==> src/rtl/uart_tx_arbiter_if.sv <==
// Handshake bundle between two byte producers, the arbiter and the shared UART transmitter.
// The arbiter connects through the slave modport; the producer/transmitter side uses master.
interface uart_tx_arbiter_if;
    logic       i_a_stb;
    logic [7:0] i_a_data;
    logic       o_a_busy;
    logic       i_b_stb;
    logic [7:0] i_b_data;
    logic       o_b_busy;
    logic       o_tx_stb;
    logic [7:0] o_tx_data;
    logic       i_tx_busy;
    logic [1:0] o_grant;

    modport slave (
        input  i_a_stb, i_a_data, i_b_stb, i_b_data, i_tx_busy,
        output o_a_busy, o_b_busy, o_tx_stb, o_tx_data, o_grant
    );

    modport master (
        output i_a_stb, i_a_data, i_b_stb, i_b_data, i_tx_busy,
        input  o_a_busy, o_b_busy, o_tx_stb, o_tx_data, o_grant
    );
endinterface

==> src/rtl/uart_tx_arbiter.sv <==
// Round-robin arbiter sharing one UART transmitter between channel A (rx echo) and B (messages).
// Define UARTARB_FIFO_EN to replace channel A's holding register with a 2**FIFO_LW-entry FIFO.
module uart_tx_arbiter #(
    parameter int FIFO_LW = 2
) (
    input  logic               CLK,
    input  logic               RST_N,
    uart_tx_arbiter_if.slave   bus
);

    typedef enum logic {S_IDLE = 1'b0, S_SEND = 1'b1} state_t;

    state_t     state_q, state_d;
    logic       tx_stb_q, tx_stb_d;
    logic [7:0] tx_data_q, tx_data_d;
    logic [1:0] grant_q, grant_d;
    logic       ptr_q, ptr_d;          // 0: favour A on contention, 1: favour B
    logic       b_valid_q, b_valid_d;
    logic [7:0] b_data_q, b_data_d;

    logic       a_valid;
    logic [7:0] a_head;
    logic       a_busy;
    logic       a_sel;
    logic       b_sel;

`ifdef UARTARB_FIFO_EN
    localparam int DEPTH = 1 << FIFO_LW;
    localparam logic [FIFO_LW:0] FULL_COUNT = {1'b1, {FIFO_LW{1'b0}}};

    logic [7:0]         a_mem [DEPTH];
    logic [FIFO_LW-1:0] wr_ptr_q, wr_ptr_d;
    logic [FIFO_LW-1:0] rd_ptr_q, rd_ptr_d;
    logic [FIFO_LW:0]   count_q, count_d;
    logic               full_q, full_d;
    logic               a_push;
    logic               a_pop;

    // The head entry stays in the FIFO until the transmitter takes it, so the
    // byte in flight still occupies a slot.
    assign a_push = bus.i_a_stb && !full_q;
    assign a_pop  = (state_q == S_SEND) && grant_q[0] && !bus.i_tx_busy;

    always_comb begin
        wr_ptr_d = wr_ptr_q;
        rd_ptr_d = rd_ptr_q;
        count_d  = count_q;
        if (a_push) wr_ptr_d = wr_ptr_q + 1'b1;
        if (a_pop)  rd_ptr_d = rd_ptr_q + 1'b1;
        case ({a_push, a_pop})
            2'b10:   count_d = count_q + 1'b1;
            2'b01:   count_d = count_q - 1'b1;
            default: count_d = count_q;
        endcase
        full_d = (count_d == FULL_COUNT);
    end

    always_ff @(posedge CLK or negedge RST_N) begin
        if (!RST_N) begin
            wr_ptr_q <= '0;
            rd_ptr_q <= '0;
            count_q  <= '0;
            full_q   <= 1'b0;
        end else begin
            wr_ptr_q <= wr_ptr_d;
            rd_ptr_q <= rd_ptr_d;
            count_q  <= count_d;
            full_q   <= full_d;
        end
    end

    always_ff @(posedge CLK) begin
        if (a_push) a_mem[wr_ptr_q] <= bus.i_a_data;
    end

    assign a_valid = (count_q != '0);
    assign a_head  = a_mem[rd_ptr_q];
    assign a_busy  = full_q;
`else
    logic       a_valid_q, a_valid_d;
    logic [7:0] a_data_q, a_data_d;

    always_comb begin
        a_valid_d = a_valid_q;
        a_data_d  = a_data_q;
        if (a_sel) a_valid_d = 1'b0;
        if (bus.i_a_stb && !a_valid_q) begin
            a_valid_d = 1'b1;
            a_data_d  = bus.i_a_data;
        end
    end

    always_ff @(posedge CLK or negedge RST_N) begin
        if (!RST_N) begin
            a_valid_q <= 1'b0;
            a_data_q  <= '0;
        end else begin
            a_valid_q <= a_valid_d;
            a_data_q  <= a_data_d;
        end
    end

    assign a_valid = a_valid_q;
    assign a_head  = a_data_q;
    assign a_busy  = a_valid_q;
`endif

    always_comb begin
        b_valid_d = b_valid_q;
        b_data_d  = b_data_q;
        if (b_sel) b_valid_d = 1'b0;
        if (bus.i_b_stb && !b_valid_q) begin
            b_valid_d = 1'b1;
            b_data_d  = bus.i_b_data;
        end
    end

    always_comb begin
        state_d   = state_q;
        tx_stb_d  = tx_stb_q;
        tx_data_d = tx_data_q;
        grant_d   = grant_q;
        ptr_d     = ptr_q;
        a_sel     = 1'b0;
        b_sel     = 1'b0;
        case (state_q)
            S_IDLE: begin
                tx_stb_d = 1'b0;
                if (a_valid && (!b_valid_q || !ptr_q)) a_sel = 1'b1;
                else if (b_valid_q)                    b_sel = 1'b1;
                if (a_sel) begin
                    tx_data_d = a_head;
                    tx_stb_d  = 1'b1;
                    grant_d   = 2'b01;
                    state_d   = S_SEND;
                end else if (b_sel) begin
                    tx_data_d = b_data_q;
                    tx_stb_d  = 1'b1;
                    grant_d   = 2'b10;
                    state_d   = S_SEND;
                end
            end
            S_SEND: begin
                // Transmitter accepts: hand priority to the channel not just served.
                if (!bus.i_tx_busy) begin
                    tx_stb_d = 1'b0;
                    grant_d  = 2'b00;
                    ptr_d    = grant_q[0];
                    state_d  = S_IDLE;
                end
            end
            default: state_d = S_IDLE;
        endcase
    end

    always_ff @(posedge CLK or negedge RST_N) begin
        if (!RST_N) begin
            state_q   <= S_IDLE;
            tx_stb_q  <= 1'b0;
            tx_data_q <= '0;
            grant_q   <= 2'b00;
            ptr_q     <= 1'b0;
            b_valid_q <= 1'b0;
            b_data_q  <= '0;
        end else begin
            state_q   <= state_d;
            tx_stb_q  <= tx_stb_d;
            tx_data_q <= tx_data_d;
            grant_q   <= grant_d;
            ptr_q     <= ptr_d;
            b_valid_q <= b_valid_d;
            b_data_q  <= b_data_d;
        end
    end

    assign bus.o_a_busy  = a_busy;
    assign bus.o_b_busy  = b_valid_q;
    assign bus.o_tx_stb  = tx_stb_q;
    assign bus.o_tx_data = tx_data_q;
    assign bus.o_grant   = grant_q;

endmodule
==> src/flat_wrapper.sv <==
// flat-port wrapper written by rule: the top's interface ports become plain ports
module uart_tx_arbiter_flat 
#(
    parameter int FIFO_LW = 2
)
  (CLK, RST_N, bus_i_a_stb, bus_i_a_data, bus_i_b_stb, bus_i_b_data, bus_i_tx_busy, bus_o_a_busy, bus_o_b_busy, bus_o_tx_stb, bus_o_tx_data, bus_o_grant);
  uart_tx_arbiter_if bus_i ();
  input  logic CLK;
  input  logic RST_N;
  input wire logic [$bits(bus_i.i_a_stb)-1:0] bus_i_a_stb;
  input wire logic [$bits(bus_i.i_a_data)-1:0] bus_i_a_data;
  input wire logic [$bits(bus_i.i_b_stb)-1:0] bus_i_b_stb;
  input wire logic [$bits(bus_i.i_b_data)-1:0] bus_i_b_data;
  input wire logic [$bits(bus_i.i_tx_busy)-1:0] bus_i_tx_busy;
  output wire logic [$bits(bus_i.o_a_busy)-1:0] bus_o_a_busy;
  output wire logic [$bits(bus_i.o_b_busy)-1:0] bus_o_b_busy;
  output wire logic [$bits(bus_i.o_tx_stb)-1:0] bus_o_tx_stb;
  output wire logic [$bits(bus_i.o_tx_data)-1:0] bus_o_tx_data;
  output wire logic [$bits(bus_i.o_grant)-1:0] bus_o_grant;
  assign bus_i.i_a_stb = bus_i_a_stb;
  assign bus_i.i_a_data = bus_i_a_data;
  assign bus_i.i_b_stb = bus_i_b_stb;
  assign bus_i.i_b_data = bus_i_b_data;
  assign bus_i.i_tx_busy = bus_i_tx_busy;
  assign bus_o_a_busy = bus_i.o_a_busy;
  assign bus_o_b_busy = bus_i.o_b_busy;
  assign bus_o_tx_stb = bus_i.o_tx_stb;
  assign bus_o_tx_data = bus_i.o_tx_data;
  assign bus_o_grant = bus_i.o_grant;
  uart_tx_arbiter #(.FIFO_LW(FIFO_LW)) u_core (.CLK(CLK), .RST_N(RST_N), .bus(bus_i));
endmodule
==> config.mk <==
export PLATFORM = ihp-sg13g2
export DESIGN_NAME = uart_tx_arbiter_flat
export DESIGN_NICKNAME = d
export VERILOG_FILES = /design/src/rtl/uart_tx_arbiter_if.sv /design/src/rtl/uart_tx_arbiter.sv /design/src/flat_wrapper.sv
export SDC_FILE = /design/constraint.sdc
export NUM_CORES = 1
export LEC_CHECK = 0
export BUFFER_PORTS_ARGS = -buffer_cell sg13g2_buf_4
export CORE_ASPECT_RATIO = 1.4
export CORE_UTILIZATION = 40
export CTS_CLUSTER_DIAMETER = 30
export CTS_CLUSTER_SIZE = 8
export DETAILED_ROUTE_END_ITERATION = 10
export SYNTH_ARGS = -nofsm -noshare
export SYNTH_HDL_FRONTEND = slang
export SYNTH_SLANG_ARGS = --single-unit
==> constraint.sdc <==
create_clock -name CLK -period 1.3 [get_ports CLK]
set_clock_uncertainty 0.2 [all_clocks]
set_input_delay 0.065 -clock CLK [delete_from_list [all_inputs] [get_ports CLK]]
set_output_delay 0.065 -clock CLK [all_outputs]
set_load 0.05 [all_outputs]
==> out/metrics.yaml, run 1 <==
period_share_pct: 88.3
crit_required_ns: 1.20
report.final.setup_viol: 0
multi_input_area_um2: 913
synth-main-ff-cell: "dfrbpq_1"
gp_congestion: 0.503
cp.arrival_ns: 1.04
die_h_um: 130
endpoint_kind: "flip-flop"
maxSlewViolCount: 0
clk_pin_slew_ns: 0.04
synth_seq_cells: 31
netlist_top_cells_count: "31 x dfrbpq_1, 17 x mux2_1, 16 x a21oi_1"
cts_tree: "built"
coreArea_um2: 6100
hold_viol: 0
yosys-top-cells-area: "dfrbpq_1 59%, mux2_1 12%, a21oi_1 5.7%"
sw_frac_of_total_pct: 30.5
clock_latency_ns: 0.21
worst_ir_drop_vdd_mv: 7.96
synth_top_area_share_pct: 59.4
firstDrtPassIters: 4
taps: 0
antenna_found_initial: 0
grt_max_degree: 9
fin_tns_setup_ns: 0
cts.sinks: 31
antenna_left: 0
fp-row-count: 24
clockBufferDepth: 2
yosys.area.top_type: "dfrbpq_1"
ctsHtreeMaxLevel: 3
status: "finished clean"
netlist_instances: 122
overflow: 0
cp_max_fo: 8
leakage_nw: 192
avgSynthCellArea_um2: 21.0
port_buffers: 33
p_int_mw: 2.87
power_frac_comb_pct: 36.7
cts_setup_buffers: 0
area_growth_pct: 37.5
drv_fanout: 0
ios: 34
dieArea_um2: 13300
layout_min_cycle_time_ns: 1.15
die_x_um: 103
seq_area_um2: 1520
final_nets: 215
ys_types: 21
fmax_ghz: 0.871
power.share.clock_pct: 11.3
drt-initial-drc-count: 55
dp_hpwl_um: 3800
switching_power_mw: 1.26
syn_nets: 143
power_frac_seq_pct: 52.0
start_util_pct: 42.0
slew_headroom_pct: 90.9
routedWlPerCell_um: 25.2
drc: 0
worstMarginPinSlew_ns: 0.228
max_cap_viol_count: 0
path_class: "reg -> reg"
cts_buffers: 9
grt_pass1_vias: 1171
yosys.cell_count.top_type: "dfrbpq_1"
hp-class: "reg -> reg"
synth_area_um2: 2560
routed_wl_um: 4870
grt_pass1_wl_um: 7770
vias: 1107
yosys_warnings: 1
power_per_cell_area_nw_per_um2: 1170
drive_above_1_share_pct: 24.9
viasPerCell: 5.74
rsz0062_at_grt: "no"
final_util_pct: 57.7
ys_seq_area_share_pct: 59.4
fillers: 311
track_usage_pct: 5.49
root_buffer: "buf_4"
cp-start-kind: "flip-flop"
antenna_cells: 0
-- final timing paths --
kind                                          from                 endpoint  slack, ns  cells after the start
max                            u_core.bus.o_a_busy       u_core.a_data_q[2]       0.15                      3
min                        u_core.bus.o_tx_data[1]  u_core.bus.o_tx_data[1]       0.09                      2
max reg2reg                    u_core.bus.o_a_busy       u_core.a_data_q[2]       0.15                      3
min reg2reg                u_core.bus.o_tx_data[1]  u_core.bus.o_tx_data[1]       0.09                      2
max in group asynchronous                    RST_N       u_core.a_data_q[0]       0.38                      3
min in group asynchronous                    RST_N           u_core.state_q       0.23                      2
-- logic make-up (layout without fill, tap and decap cells) --
kind of cell / Yosys count / count (layout) / synth area share, %
AO/OA/AOI/OAI: 40 / 40 / 16.2
multiplexers: 17 / 17 / 12.1
AND/OR/NAND/NOR: 22 / 22 / 7.45
flip-flops: 31 / 31 / 59.4
buffers and inverters: 12 / 83 / 4.96
-- cells in the final DEF (no fill, tap or decap) --
| cell type | synthesis | final |
|---|---|---|
| a21o_1 | 1 | 1 |
| a21oi_1 | 16 | 16 |
| a221oi_1 | 8 | 8 |
| a22oi_1 | 2 | 2 |
| and2_1 | 9 | 9 |
| buf_1 | 2 | 13 |
| buf_2 | 3 | 3 |
| buf_4 | 1 | 42 |
| dfrbpq_1 | 31 | 31 |
| dlygate4sd3_1 | 0 | 20 |
| inv_1 | 3 | 4 |
| inv_2 | 1 | 1 |
| mux2_1 | 17 | 17 |
| nand2_1 | 3 | 3 |
| nand2_2 | 1 | 1 |
| nand3_1 | 2 | 2 |
| nor2_1 | 4 | 4 |
| nor2_2 | 1 | 1 |
| nor2b_1 | 1 | 1 |
| o21ai_1 | 13 | 13 |
| or2_1 | 1 | 1 |
-- flip-flops by register name, indices dropped and copies added, names as in the netlist --
name and flops:
u_core.a_data_q 8, u_core.b_data_q 8, u_core.bus.o_a_busy 1, u_core.bus.o_b_busy 1, u_core.bus.o_grant 2, u_core.bus.o_tx_data 8, u_core.bus.o_tx_stb 1, u_core.ptr_q 1
u_core.state_q 1
-- per-stage QoR --
step / setup WS (ns) / instance area, µm² / instances / hold slack, ns / power (mW)
2_1_floorplan: 0.158 / 2560 / 122 / -0.0394 / 3.17
3_3_place_gp: 0.190 / 3060 / 163 / 0.0471 / 3.60
3_5_place_dp: 0.161 / 3060 / 163 / 0.0480 / 3.64
4_1_cts: 0.142 / 3520 / 193 / 0.0938 / 4.16
5_1_grt: 0.0655 / 3520 / 193 / 0.112 / 4.35
6_report: 0.151 / 3520 / 193 / 0.0913 / 4.13
-- metal layers --
| layer | global-route usage (%) | wire length (µm) |
|---|---|---|
| Metal2 | 15.7 | 2960 |
| Metal3 | 7.26 | 1830 |
| Metal5 | 0 | 0 |
| Metal4 | 0.0719 | 81 |
-- layout make-up --
| cell class | count | share of cell area (%) |
|---|---|---|
| flip-flops and latches | 31 | 43.2 |
| repair buffers | 69 | 26.4 |
| multi-input cells | 79 | 25.9 |
| clock buffers | 9 | 3.71 |
| inverters | 4 | 0.670 |
| clock inverters | 1 | 0.155 |
-- worst max-delay path, cell delays in order (launching register included) --
cell      delay [ns]
dfrbpq_1        0.24
buf_1           0.16
nor2_2          0.22
mux2_1          0.22
-- power groups by stage --
| stage | clock network [mW] | registers, mW | logic [mW] |
|---|---|---|---|
| 3_5_place_dp | 0 | 2.17 | 1.47 |
| 2_1_floorplan | 0 | 2.41 | 0.762 |
| 3_3_place_gp | 0 | 2.16 | 1.44 |
| 5_1_grt | 0.516 | 2.19 | 1.65 |
| 6_report | 0.467 | 2.15 | 1.52 |
| 4_1_cts | 0.482 | 2.16 | 1.52 |
-- what timing repair did --
| action | CTS | global route |
|---|---|---|
| hold buffers | 20 | 0 |
| endpoints found under the hold margin | 28 | 0 |
| resized for setup | 0 | 0 |
No activity file was read; power rests on OpenSTA's default activity.
==> inputs of run 2 (changes only) <==
PLACE_DENSITY = 0.63   (was unset)
==> run 2 against run 1 <==
Final cell count decreased by 1.0%; via count is 1.5% lower; clock power hardly changed; non-clock buffer count is 2 lower; worst setup slack improved by 0.028 ns; critical path type unchanged; critical endpoint is now u_core.a_data_q[4]; largest cell class unchanged.
==> out/metrics.yaml, run 2 (synthesis results as in run 1) <==
dieArea_um2: 13300  # unchanged
track_usage_pct: 5.31  # was 5.49%
seq_area_um2: 1520  # unchanged
overflow: 0  # unchanged
metal3_length_um: 1870  # was 1830 µm
report.final.setup_viol: 0  # unchanged
fin_area_um2: 3500  # was 3520 µm²
antenna_left: 0  # unchanged
status: "finished clean"  # unchanged
wl_metal2_um: 2660  # was 2960 µm
area_growth_pct: 36.8  # was 37.5%
max_stage_delay_ns: 0.23  # was 0.24 ns
root_buffer: "buf_4"  # unchanged
clock_latency_ns: 0.22  # was 0.21 ns
fin_tns_setup_ns: 0  # unchanged
crit_chain: "buf_1 > nor2_2 > mux2_1"  # unchanged
drv_fanout: 0  # unchanged
cts_setup_buffers: 0  # unchanged
crit_family: "flip-flops"  # unchanged
dp_hpwl_um: 3520  # was 3800 µm
worst_ir_drop_vdd_mv: 8.75  # was 7.96 mV
place_area_um2: 3040  # was 3060 µm²
period_share_pct: 86.2  # was 88.3%
antenna_cells: 0  # unchanged
ios: 34  # unchanged
max_cap_viol_count: 0  # unchanged
grt_pass1_vias: 1151  # was 1171
leakage_nw: 188  # was 192 nW
cp.arrival_ns: 1.02  # was 1.04 ns
hp-class: "reg -> reg"  # unchanged
rsz0062_at_grt: "no"  # unchanged
routed_wl_um: 4610  # was 4870 µm
cts_tree: "built"  # unchanged
port_buffers: 33  # unchanged
gp_congestion: 0.498  # was 0.503
fillers: 331  # was 311
drt-initial-drc-count: 54  # was 55
die_h_um: 130  # unchanged
crit_required_ns: 1.20  # about the same
vias: 1090  # was 1107
worstMarginPinSlew_ns: 0.226  # was 0.228 ns
final_cell_mix: "42 x buf_4, 31 x dfrbpq_1, 20 x dlygate4sd3_1, 17 x mux2_1, 16 x a21oi_1"  # unchanged
routedWlPerCell_um: 24.1  # was 25.2 µm
path_class: "reg -> reg"  # unchanged
drc: 0  # unchanged
whs_ns: 0.0863  # was 0.0913 ns
dp_slack_ns: 0.178  # was 0.161 ns
final_nets: 213  # was 215
cts_resized: 0  # unchanged
maxSlewViolCount: 0  # unchanged
power_per_cell_area_nw_per_um2: 1170  # about the same
taps: 0  # unchanged
viasPerCell: 5.71  # was 5.74
grt_pass1_wl_um: 7390  # was 7770 µm
multi_input_area_um2: 913  # unchanged
postCtsHoldBufs: 20  # unchanged
grt_max_degree: 9  # unchanged
final_cells: 191  # was 193
cp-start-kind: "flip-flop"  # unchanged
die_x_um: 103  # unchanged
cts_buffers: 9  # unchanged
slew_headroom_pct: 91.0  # was 90.9%
layout_min_cycle_time_ns: 1.12  # was 1.15 ns
crit_slowest_cell: "dfrbpq_1"  # unchanged
crit_buf_inv: 1  # unchanged
fmax_ghz: 0.893  # was 0.871 GHz
cts.sinks: 31  # unchanged
mostFrequentLayoutCell: "buf_4"  # unchanged
start_util_pct: 42.0  # unchanged
coreArea_um2: 6100  # unchanged
firstDrtPassIters: 4  # unchanged
hold_viol: 0  # unchanged
drive_above_1_share_pct: 24.1  # was 24.9%
final_util_pct: 57.4  # was 57.7%
cp_max_fo: 8  # unchanged
fp-row-count: 24  # unchanged
metal4_length_um: 80  # was 81 µm
dp_cells: 161  # was 163
clk_pin_slew_ns: 0.04  # about the same
ctsHtreeMaxLevel: 3  # unchanged
endpoint_kind: "flip-flop"  # unchanged
power_mw: 4.09  # was 4.13 mW
worst_slack_ns: 0.180  # was 0.151 ns
antenna_found_initial: 0  # unchanged
clockBufferDepth: 2  # unchanged
## run 2: cell types whose count changed in the layout (fill, tap and decap cells not counted)
cell   delta
buf_2     -2
## run 2: final timing paths
path	slack, ns	end	cells past startpoint	start
setup / recovery	0.18	u_core.a_data_q[4]	3	u_core.bus.o_a_busy
hold / removal	0.09	u_core.bus.o_tx_data[7]	2	u_core.bus.o_tx_data[7]
setup reg to reg	0.18	u_core.a_data_q[4]	3	u_core.bus.o_a_busy
hold reg to reg	0.09	u_core.bus.o_tx_data[7]	2	u_core.bus.o_tx_data[7]
max in group asynchronous	0.39	u_core.bus.o_tx_data[7]	3	RST_N
min in group asynchronous	0.22	u_core.bus.o_tx_stb	2	RST_N
## run 2: cell type report
class	count	share of cell area [%]
clock buffer	9	3.73
clock inverter	1	0.156
inverter	4	0.674
multi-input combinational	79	26.1
sequential	31	43.4
timing repair buffer	67	26.0
## run 2: worst register-to-register path, stage by stage (launching register included)
cell      delay (ns)
dfrbpq_1        0.23
buf_1           0.15
nor2_2          0.21
mux2_1          0.21
## run 2: power breakdown
group	total, mW	internal [mW]	switching (mW)
Clock	0.465	0.254	0.211
Sequential	2.15	1.95	0.202
Combinational	1.47	0.654	0.821
Total	4.09	2.86	1.23
## run 2: layer usage
metal	share of wire (%)	global-route usage [%]	vias to the layer above
Metal2	58	14.3	472
Metal4	1.7	0	0
Metal3	41	7.72	15
Metal1	-	-	603
Metal5	0	0	-
==> inputs of run 3 (changes only) <==
CELL_PAD_IN_SITES_DETAIL_PLACEMENT = 1   (was unset)
CELL_PAD_IN_SITES_GLOBAL_PLACEMENT = 1   (was unset)
CORE_UTILIZATION = 39   (was 40)
CTS_BUF_LIST = sg13g2_buf_8 sg13g2_buf_16   (was unset)
PLACE_DENSITY = 0.76   (was 0.63)
clock period = 0.9 ns   (was 1.3 ns; I/O delays follow)
==> run 3 against run 2 <==
The run now ends with negative setup slack unresolved; largest power group unchanged; worst setup slack lost 0.27 ns; die area up 1.8%; worst hold slack lost 0.083 ns; first-iteration DRC count up 28%; clock-buffer cell count unchanged; flip-flop and latch count unchanged; combinational power is 78% higher; critical endpoint is now u_core.bus.o_tx_data[6]; maximum frequency rose by 13%; critical path type unchanged.
==> out/metrics.yaml, run 3 (synthesis results as in run 1) <==
drt-initial-drc-count: 69  # was 54
vias: 1196  # was 1090
cp_max_fo: 8  # unchanged
crit_chain: "buf_1 > or2_2 > a21oi_1 > a21oi_1"  # was buf_1 > nor2_2 > mux2_1
viasPerCell: 5.70  # was 5.71
drv_fanout: 0  # unchanged
dp_hpwl_um: 4150  # was 3520 µm
rsz0062_at_grt: "yes"  # was no
fp-row-count: 24  # unchanged
leakage_nw: 162  # was 188 nW
track_usage_pct: 6.13  # was 5.31%
overflow: 0  # unchanged
maxSlewViolCount: 0  # unchanged
start_util_pct: 41.4  # was 42.0%
drc: 0  # unchanged
cts_buffers: 9  # unchanged
fmax_ghz: 1.01  # was 0.893 GHz
layout_min_cycle_time_ns: 0.988  # was 1.12 ns
taps: 0  # unchanged
die_x_um: 103  # about the same
dp_cells: 172  # was 161
gp_congestion: 0.490  # was 0.498
root_buffer: "buf_8"  # was buf_4
grt_max_degree: 9  # unchanged
worst_slack_ns: -0.0884  # was 0.180 ns
clockBufferDepth: 2  # unchanged
path_class: "reg -> reg"  # unchanged
max_stage_delay_ns: 0.21  # was 0.23 ns
cpMostUsedCell: "a21oi_1"
max_cap_viol_count: 0  # unchanged
coreArea_um2: 6180  # was 6100 µm²
endpoint_kind: "flip-flop"  # unchanged
place_area_um2: 3210  # was 3040 µm²
ctsHtreeMaxLevel: 3  # unchanged
status: "finished with violations"  # was finished clean
final_cell_mix: "34 x buf_4, 28 x dfrbpq_1, 19 x dlygate4sd3_1, 17 x mux2_1"  # was 42 x buf_4, 31 x dfrbpq_1, 20 x dlygate4sd3_1, 17 x mux2_1, 16 x a21oi_1
power_per_cell_area_nw_per_um2: 1790  # was 1170 nW/µm²
postCtsHoldBufs: 19  # was 20
drive_above_1_share_pct: 34.3  # was 24.1%
final_cells: 210  # was 191
cp.arrival_ns: 0.83  # was 1.02 ns
period_share_pct: 110  # was 86.2%
final_nets: 227  # was 213
die_h_um: 131  # was 130 µm
cts_tree: "built"  # unchanged
grt_pass1_wl_um: 8710  # was 7390 µm
ios: 34  # unchanged
routed_wl_um: 5620  # was 4610 µm
report.final.setup_viol: 29  # was 0
port_buffers: 33  # unchanged
fin_area_um2: 3870  # was 3500 µm²
crit_required_ns: 0.74  # was 1.20 ns
r2r_setup_slack_ns: -0.09  # was 0.18 ns
hold_viol: 0  # unchanged
violations: "negative setup slack"
antenna_found_initial: 0  # unchanged
antenna_left: 0  # unchanged
routedWlPerCell_um: 26.8  # was 24.1 µm
crit_slowest_cell: "dfrbpq_2"  # was dfrbpq_1
area_growth_pct: 51.1  # was 36.8%
dieArea_um2: 13500  # was 13300 µm²
firstDrtPassIters: 4  # unchanged
cp-start-kind: "flip-flop"  # unchanged
mostFrequentLayoutCell: "buf_4"  # unchanged
worstMarginPinSlew_ns: 0.163  # was 0.226 ns
slew_headroom_pct: 93.5  # was 91.0%
clk_pin_slew_ns: 0.03  # was 0.04 ns
worst_ir_drop_vdd_mv: 18.0  # was 8.75 mV
grt_pass1_vias: 1281  # was 1151
antenna_cells: 0  # unchanged
cts.sinks: 31  # unchanged
hp-class: "in -> reg"  # was reg -> reg
clock_latency_ns: 0.17  # was 0.22 ns
## run 3: changes by cell type in the layout (fill, tap and decap cells not counted), sizes merged
| cell | delta |
|---|---|
| dlygate4sd3 | -1 |
| inv | +5 |
| buf | +15 |
## run 3: area by class of cell
class,instances,area (µm²)
Fill cell,373,2320
Sequential cell,31,1520
Timing Repair Buffer,81,1140
Multi-Input combinational cell,79,931
Clock buffer,9,212
Clock inverter,6,32.7
Inverter,4,30.8
## run 3: power breakdown
part	internal, mW	switching [mW]
Sequential	2.84	0.316
Clock	0.752	0.414
Combinational	1.28	1.34
Total	4.86	2.07
## run 3: worst max-delay path, delay by kind of cell, from the launching register on
| kind | cells | cell delay, ns |
|---|---|---|
| DFF | 1 | 0.21 |
| and+or+nand+nor | 1 | 0.20 |
| AOI/OAI and AO/OA | 2 | 0.18 |
| buffers and inverters | 1 | 0.08 |
## run 3: what timing repair did
item                       CTS  global route
resized for setup            9            10
setup endpoints to repair   27            33
hold endpoints to repair    27             1
setup buffers                1             3
pin swaps                    5            11
## run 3: final timing paths
path,from,endpoint,cells after the start
worst max-delay path,u_core.bus.o_a_busy,u_core.bus.o_tx_data[6],4
min in group asynchronous,RST_N,u_core.ptr_q,2
max in group asynchronous,RST_N,u_core.b_data_q[0],3
worst min register to register,u_core.bus.o_tx_data[0],u_core.bus.o_tx_data[0],2
worst max register to register,u_core.bus.o_a_busy,u_core.bus.o_tx_data[6],4
worst min-delay path,bus_i_b_stb,u_core.bus.o_b_busy,4
## run 3: stage by stage
stage                     util, %  hold WS, ns  setup WS, ns  total power [mW]  TNS, ns
after global routing         62.5      0.00912        -0.130              7.28    -2.63
after CTS                    61.3      -0.0551       -0.0757              6.83    -1.05
after floorplan                 -      -0.0594        -0.143              4.62    -2.97
after global placement       51.8       0.0215       -0.0532              5.43   -0.557
final                        62.5      0.00363       -0.0884              6.94    -1.42
after detailed placement     51.8       0.0286        -0.101              5.52    -1.17
## run 3: routing by layer
layer | GRT usage (%) | wire length (µm)
Metal2 | 17.9 | 3490
Metal3 | 7.85 | 2070
Metal4 | 0 | 55
Metal5 | 0 | 0
